**config.mk**
```make
export PLATFORM = asap7
export DESIGN_NAME = s_pl_hs_nclk
export DESIGN_NICKNAME = d
export VERILOG_FILES = /design/src/rtl/s_pl_hs_nclk.sv
export SDC_FILE = /design/constraint.sdc
export NUM_CORES = 1
export LEC_CHECK = 0
export BUFFER_PORTS_ARGS = -buffer_cell BUFx4_ASAP7_75t_R
export CAP_MARGIN = 15
export CORE_MARGIN = 0.5
export CORE_UTILIZATION = 49
export CORNER = BC
export CTS_BUF_LIST = BUFx8_ASAP7_75t_R BUFx16f_ASAP7_75t_R
export CTS_CLUSTER_DIAMETER = 8
export DETAILED_ROUTE_END_ITERATION = 6
export GPL_TIMING_DRIVEN = 0
export PLACE_DENSITY = 0.73
export SYNTH_ARGS = -nofsm -noshare
export SYNTH_HDL_FRONTEND = slang
export SYNTH_SLANG_ARGS = --single-unit
```
**constraint.sdc**
```tcl
# times in ps, capacitances in fF
create_clock -name clk -period 260 [get_ports clk]
set_input_delay 52 -clock clk [delete_from_list [all_inputs] [get_ports clk]]
set_output_delay 52 -clock clk [all_outputs]
set_load 2 [all_outputs]
```
**src/rtl/s_pl_hs_nclk.sv**
```systemverilog
// DELAY-stage valid/ready register pipeline with bubble collapsing, synchronous
// flush and an occupancy count; DELAY=0 degenerates to a combinational wire.
module s_pl_hs_nclk #(
    parameter int              SIZE    = 8,
    parameter int              DELAY   = 3,
    parameter logic [SIZE-1:0] RST_VAL = {SIZE{1'b0}},
    parameter int              CNTW    = 2
) (
    input  logic            clk,
    input  logic            rst,
    input  logic            flush,
    input  logic            ivld,
    output logic            irdy,
    input  logic [SIZE-1:0] idat,
    output logic            ovld,
    input  logic            ordy,
    output logic [SIZE-1:0] odat,
    output logic [CNTW-1:0] occ
);

    generate
        if (DELAY == 0) begin : g_pass
            // No state at all, so the clock and both clears are intentionally unused.
            logic w_unused;
            assign w_unused = ^{clk, rst, flush};

            assign ovld = ivld;
            assign irdy = ordy;
            assign odat = idat;
            assign occ  = '0;
        end else begin : g_pipe
            logic             w_acc;
            logic [DELAY-1:0] w_vld_vec;
            logic [CNTW-1:0]  w_occ;

            assign w_acc = ivld & irdy;

            for (genvar gi = 0; gi < DELAY; gi++) begin : g_stage
                logic            r_vld;
                logic [SIZE-1:0] r_dat;
                logic            w_en;
                logic            w_in_vld;
                logic [SIZE-1:0] w_in_dat;

                if (gi == 0) begin : g_head
                    assign w_in_vld = w_acc;
                    assign w_in_dat = idat;
                end else begin : g_body
                    assign w_in_vld = g_stage[gi-1].r_vld;
                    assign w_in_dat = g_stage[gi-1].r_dat;
                end

                // An empty stage always advances, letting bubbles collapse under a stall.
                if (gi == DELAY - 1) begin : g_tail_en
                    assign w_en = ~r_vld | ordy;
                end else begin : g_mid_en
                    assign w_en = ~r_vld | g_stage[gi+1].w_en;
                end

                always_ff @(posedge clk) begin
                    if (rst || flush) begin
                        r_vld <= 1'b0;
                        r_dat <= RST_VAL;
                    end else if (w_en) begin
                        r_vld <= w_in_vld;
                        // Bubbles leave the data register untouched.
                        if (w_in_vld) begin
                            r_dat <= w_in_dat;
                        end
                    end
                end

                assign w_vld_vec[gi] = r_vld;
            end

            always_comb begin
                w_occ = '0;
                for (int i = 0; i < DELAY; i++) begin
                    w_occ = w_occ + CNTW'(w_vld_vec[i]);
                end
            end

            assign irdy = g_stage[0].w_en & ~flush & ~rst;
            assign ovld = g_stage[DELAY-1].r_vld;
            assign odat = g_stage[DELAY-1].r_dat;
            assign occ  = w_occ;
        end
    endgenerate

endmodule

```
==> results of run 1 <==
[synth_stat cells, drive strengths merged]
| library cell | number | area, sq um |
|---|---|---|
| AND3 | 1 | 0.102 |
| AO21 | 8 | 0.816 |
| FA | 1 | 0.204 |
| OA211 | 16 | 1.87 |
| NOR3 | 1 | 0.292 |
| OR4 | 1 | 0.102 |
| AND2 | 1 | 0.0875 |
| DFFHQN | 27 | 7.87 |
| BUF | 7 | 0.612 |
| OR3 | 16 | 1.40 |
| OR2 | 1 | 0.0875 |
| AOI211 | 8 | 1.40 |
| NOR2 | 4 | 0.408 |
| INV | 30 | 1.31 |
| OA21 | 3 | 0.306 |
[registers in the layout, summed over array words and instances (netlist names)]
name,cells
g_pipe.g_stage.r_dat,16
odat,8
ovld,1
g_pipe.g_stage.r_vld,2
[critical path, cell delays in order, from the launching register on]
cell	delay, ps
DFFHQNx1_ASAP7_75t_R	55
OR4x1_ASAP7_75t_R	37
BUFx6f_ASAP7_75t_R	19
AND2x2_ASAP7_75t_R	16
BUFx4_ASAP7_75t_R	19
[per-stage QoR]
stage	std cells	instance area (sq um)	util [%]	hold WS (ps)	setup slack, ps
floorplan	125	16.9	-	46.9	83.4
global placement	190	20.4	62.4	48.1	49.3
detailed placement	190	20.4	62.4	48.0	48.0
CTS	194	21.0	64.1	37.2	25.3
global route	194	21.0	64.1	36.3	19.0
finish	194	21.0	64.1	37.0	24.9
[per-layer routing]
| metal | up-vias | wire [um] | track usage [%] |
|---|---|---|---|
| M1 | 467 | - | - |
| M2 | 534 | 89 | 13.5 |
| M3 | 35 | 127 | 16.2 |
| M4 | 8 | 14 | 1.91 |
| M5 | 2 | 6 | 2.45 |
| M6 | 0 | 0 | 0 |
| M7 | - | 0 | 0 |
[kinds of logic after synthesis]
kind of cell / after synthesis / synth area share, %
buffers and inverters: 37 / 11.4
AND/OR/NAND/NOR: 25 / 14.7
flip-flops: 27 / 46.7
AO/OA/AOI/OAI: 35 / 26.0
adder cells (fa/ha/maj): 1 / 1.21
[layout make-up]
type	instances	area, sq um
Multi-Input combinational cell	61	7.07
Inverter	30	1.31
Buffer	7	0.612
Fill cell	183	11.8
Timing Repair Buffer	23	2.35
Tap cell	42	1.22
Clock buffer	3	0.525
Sequential cell	27	7.87
Clock inverter	1	0.0437
[power by group]
part	switching (mW)	internal, mW	leakage [nW]
registers	0.00183	0.161	4.44
clock network	0.0474	0.0535	0.473
logic	0.0120	0.0148	8.29
[worst max-delay path by stage]
| stage | start | endpoint | slack (ps) | depth (start not counted) |
|---|---|---|---|---|
| floorplan | g_pipe.g_stage[1].r_vld | occ[0] | 83 | 4 |
| global placement | ordy | irdy | 49 | 5 |
| detailed placement | ordy | irdy | 48 | 5 |
| CTS | ovld | irdy | 25 | 4 |
| global route | g_pipe.g_stage[1].r_vld | occ[0] | 19 | 5 |
| finish | ovld | irdy | 25 | 4 |
==> metrics.log, run 1 <==
INFO  metric run_status = finished clean
INFO  metric layout_common_cells = 31 x INVx1_ASAP7_75t_R, 27 x DFFHQNx1_ASAP7_75t_R, 23 x BUFx4_ASAP7_75t_R
INFO  metric die-area = 47.2 sq um
INFO  metric cts_buffers = 3
INFO  metric max_cap_viols = 0
INFO  metric synth.yosys.warnings = 1
INFO  metric unrepaired_setup_endpoints_after_global_routing = false
INFO  metric start_util = 51.5%
INFO  metric final_period_minus_worst_setup_slack = 235 ps
INFO  metric routabilityCongestion = 0.483
INFO  metric cts_htree_levels = 1
INFO  metric cp-start-kind = flop
INFO  metric holdPathStages = 2
INFO  metric post_syn_nets = 139
INFO  metric synth_area = 16.9 sq um
INFO  metric grt.overflow.total = 0
INFO  metric hp-start = idat[1]
INFO  metric ff2ff_setup_slack = 113 ps
INFO  metric min-delay-path-class = input pin to flop
INFO  metric synth_seq_cells = 27
INFO  metric cts.sink_count = 27
INFO  metric cts_hold_buf = 0
INFO  metric cts-root-to-sink-buffers = 2
INFO  metric arrival_worst_endpoint = 183 ps
INFO  metric syn_avg_cell_area = 0.135 sq um
INFO  metric tritoncts = built
INFO  metric worst_ep_required_time = 208 ps
INFO  metric worst_r2r_startpoint = ovld
INFO  metric cts-root-buf = BUFx8_ASAP7_75t_R
INFO  metric tightestPinTransition = 49.3 ps
INFO  metric cts.repair.resized = 0
INFO  metric grt_pass1_vias = 1136
INFO  metric cp_max_fo = 10
INFO  metric route.antenna.remaining_nets = 0
INFO  metric route.vias.total = 1046
INFO  metric syn_to_final_growth = 24.5%
INFO  metric gr-usage-all-layers = 7.05%
INFO  metric criticalPathCategory = flop to output port
INFO  metric detailedRoute.firstIterationViolations = 11
INFO  metric cts.reportedPaths.clkPinSlew = 14 ps
INFO  metric share_of_the_yosys_chip_area_belonging_to_registers = 46.7%
INFO  metric cp_capture_type = output port
INFO  metric power = 291 uW
INFO  metric timing_hold_violations_final = 0
INFO  metric cellPowerDensity = 13800 nW/um^2
INFO  metric timing.fmax = 4250 MHz
INFO  metric dpl.hpwl = 201 um
INFO  metric vdd.ir_drop.worst = 8760 uV
INFO  metric diodes = 0
INFO  metric port-buffer-count = 23
INFO  metric finalSetupViolations = 0
INFO  metric worst_r2r_path_depth = 4
INFO  metric slew-limit-headroom = 84.6%
INFO  metric cts.repair_timing.setup_buffer_count = 0
INFO  metric worstHoldEndpoint = g_pipe.g_stage[0].r_dat[1]
INFO  metric post_route_cells_drive_above_1_share = 42.8%
INFO  metric routed_wirelength = 238 um
INFO  metric row_count = 21
INFO  metric fin_tns_setup = 0 ps
INFO  metric postSynthCellCount = 125
INFO  metric slew_violations = 0
INFO  metric grt_start_max_net_pins = 15
INFO  metric post-route-drc-count = 0
INFO  metric synth.distinct_cells = 18
INFO  metric fin_crit_sh = 90.4%
INFO  metric final_net_count = 167
INFO  metric reg2reg_to = g_pipe.g_stage[0].r_dat[4]
INFO  metric drtPass1Iterations = 2
INFO  metric avgRoutedWirePerCell = 1.23 um
INFO  metric die_y = 6.87 um
INFO  metric die_w = 6.87 um
INFO  metric commonest_non_fill_non_tap_cell_in_the_layout = INVx1_ASAP7_75t_R
INFO  metric total_leakage_power = 13.2 nW
INFO  metric design.core.area = 32.8 sq um
INFO  metric clk-insertion-delay-late = 35 ps
INFO  metric grt_first_pass_wirelength = 446 um
INFO  metric finClkSkew = 1.45 ps
INFO  metric floorplan.io_pins = 25
INFO  metric drt-vias-per-instance = 5.39
(Power assumes the default switching activity.)
==> inputs of run 2 (changes only) <==
- CORE_UTILIZATION: 49 -> 45
- MAX_ROUTING_LAYER: unset -> M5
- PLACE_DENSITY: 0.73 -> 0.68
==> run 2 against run 1 <==
  * Global-route usage grew 0.76 points
  * Worst hold slack lost 1.3 ps
  * Via count shrank 2.6%
  * Non-clock buffer count is the same
  * Clock power is essentially flat
  * Register-to-register slack is essentially flat
==> metrics.log, run 2 (synthesis gave the netlist of run 1 again) <==
INFO  metric worst_r2r_startpoint = ovld
INFO  metric power.combinational.fraction = 9.1% (-0.2 points)
INFO  metric tritoncts = built
INFO  metric finalSetupViolations = 0 (unchanged)
INFO  metric detailedRoute.firstIterationViolations = 2 (-9)
INFO  metric final_net_count = 167 (unchanged)
INFO  metric timing.fmax = 4250 MHz (-0.12%)
INFO  metric dpl.hpwl = 189 um (-6.2%)
INFO  metric gr-usage-all-layers = 7.81% (+0.76 points)
INFO  metric cts-root-buf = BUFx8_ASAP7_75t_R
INFO  metric layout_common_cells = 30 x INVx1_ASAP7_75t_R, 27 x DFFHQNx1_ASAP7_75t_R, 23 x BUFx4_ASAP7_75t_R
INFO  metric cts.repair.resized = 0 (unchanged)
INFO  metric grt_first_pass_wirelength = 400 um (-10%)
INFO  metric die_w = 7.12 um (+3.7%)
INFO  metric row_count = 22 (+4.8%)
INFO  metric commonest_non_fill_non_tap_cell_in_the_layout = INVx1_ASAP7_75t_R
INFO  metric vdd.ir_drop.worst = 3700 uV (-58%)
INFO  metric unrepaired_setup_endpoints_after_global_routing = false
INFO  metric clock_power_share = 35.3% (+0.6 points)
INFO  metric holdPathStages = 2 (unchanged)
INFO  metric timing.critical_path.from = ovld
INFO  metric design.core.area = 35.9 sq um (+9.7%)
INFO  metric cts_hold_buf = 0 (unchanged)
INFO  metric worst_ep_required_time = 208 ps (about the same)
INFO  metric fin_crit_sh = 90.5% (+0.11 points)
INFO  metric cts-root-to-sink-buffers = 2 (unchanged)
INFO  metric routed_wirelength = 214 um (-10%)
INFO  metric min-delay-path-class = input pin to flop
INFO  metric grt.overflow.total = 0 (unchanged)
INFO  metric hold_slack = 35.7 ps (-1.31 ps)
INFO  metric die_y = 7.12 um (+3.7%)
INFO  metric finClkSkew = 2.47 ps (+1.02 ps)
INFO  metric cp-start-kind = flop
INFO  metric syn_to_final_growth = 25.0%
INFO  metric start_util = 47.0% (-4.5 points)
INFO  metric arrival_worst_endpoint = 183 ps (about the same)
INFO  metric route.vias.total = 1019 (-2.6%)
INFO  metric largest_reg_flops = 16 (unchanged)
INFO  metric criticalPathCategory = flop to output port
INFO  metric final_period_minus_worst_setup_slack = 235 ps (+0.274 ps)
INFO  metric post_route_cells_drive_above_1_share = 43.4% (+0.66 points)
INFO  metric avgRoutedWirePerCell = 1.09 um (-11%)
INFO  metric cts_buffers = 3 (unchanged)
INFO  metric tightestPinTransition = 48.8 ps (-0.464 ps)
INFO  metric floorplan.io_pins = 25 (unchanged)
INFO  metric total_leakage_power = 13.2 nW (+0.12%)
INFO  metric cts_htree_levels = 1 (unchanged)
INFO  metric power.switching = 62.8 uW (+2.6%)
INFO  metric slew-limit-headroom = 84.7% (+0.15 points)
INFO  metric fin_tns_setup = 0 ps (unchanged)
INFO  metric top_register = g_pipe.g_stage.r_dat
INFO  metric fillers = 210 (+15%)
INFO  metric finalWorstSetupSlack = 24.6 ps (-0.274 ps)
INFO  metric drtPass1Iterations = 3 (+1)
INFO  metric final_core_util = 58.7% (-5.4 points)
INFO  metric routabilityCongestion = 0.517 (+6.9%)
INFO  metric cts.sink_count = 27 (unchanged)
INFO  metric drt-vias-per-instance = 5.20 (-3.6%)
INFO  metric post-route-drc-count = 0 (unchanged)
INFO  metric switching_share = 21.5% (+0.42 points)
INFO  metric power.sequential.fraction = 55.6% (-0.4 points)
INFO  metric timing_hold_violations_final = 0 (unchanged)
INFO  metric max_cap_viols = 0 (unchanged)
INFO  metric grt_start_max_net_pins = 16 (+1)
INFO  metric die-area = 50.7 sq um (+7.6%)
INFO  metric diodes = 0 (unchanged)
INFO  metric worst_r2r_path_depth = 4 (unchanged)
INFO  metric port-buffer-count = 23 (unchanged)
INFO  metric grt_pass1_vias = 1060 (-6.7%)
INFO  metric hp-start = idat[7]
INFO  metric cellPowerDensity = 13900 nW/um^2 (+0.24%)
INFO  metric post-place-ws = 49.0 ps (+0.953 ps)
INFO  metric p_int = 229 uW (about the same)
INFO  metric cts.repair_timing.setup_buffer_count = 0 (unchanged)
INFO  metric clk-insertion-delay-late = 36 ps (about the same)
INFO  metric cp_capture_type = output port
INFO  metric slew_violations = 0 (unchanged)
INFO  metric route.antenna.remaining_nets = 0 (unchanged)
INFO  metric cp_max_fo = 10 (unchanged)
INFO  metric run_status = finished clean
INFO  metric cts.reportedPaths.clkPinSlew = 16 ps (+2 ps)
[run 2: cell types whose count changed in the layout (fill, tap and decap cells not counted)]
cell               before  now
INVx1_ASAP7_75t_R      31   30
INVx2_ASAP7_75t_R       0    1
[run 2: critical path: stages (launching register included)]
cell and delay, ps:
DFFHQNx1_ASAP7_75t_R 56, OR4x1_ASAP7_75t_R 37, BUFx6f_ASAP7_75t_R 19, AND2x2_ASAP7_75t_R 15, BUFx4_ASAP7_75t_R 18
[run 2: final timing paths]
check	to	slack, ps
setup / recovery	irdy	25
hold / removal	g_pipe.g_stage[0].r_dat[7]	36
setup reg to reg	g_pipe.g_stage[0].r_dat[2]	114
hold reg to reg	g_pipe.g_stage[0].r_dat[2]	48
[run 2: per-stage QoR]
step	instance area [sq um]	power (mW)	instances
finish	21.1	0.292	196
global route	21.1	0.298	196
CTS	21.1	0.293	196
detailed placement	20.5	0.195	192
global placement	20.5	0.194	192
floorplan	16.9	0.184	125
[run 2: power groups by stage]
stage | Clock, mW | Combinational [mW] | Sequential [mW]
after floorplan | 0 | 0.0167 | 0.168
after global placement | 0 | 0.0266 | 0.168
after detailed placement | 0 | 0.0268 | 0.168
after CTS | 0.104 | 0.0268 | 0.163
after global routing | 0.108 | 0.0279 | 0.163
final | 0.103 | 0.0266 | 0.163
[run 2: layout make-up]
class / count / area (sq um) / area share, %
Sequential cell: 27 / 7.87 / 37.3
Clock inverter: 1 / 0.0583 / 0.277
Multi-Input combinational cell: 61 / 7.07 / 33.5
Clock buffer: 3 / 0.525 / 2.49
Timing Repair Buffer: 23 / 2.35 / 11.1
Buffer: 7 / 0.612 / 2.90
Tap cell: 44 / 1.28 / 6.09
Inverter: 30 / 1.31 / 6.22
[run 2: layer usage]
metal  vias to the layer above  wire length [um]  track usage [%]
M3                          37               107             12.7
M5                           0                 4             1.52
M1                         467                 -                -
M7                           -                 0                -
M6                           0                 0                -
M4                           9                10             2.11
M2                         506                92             12.8
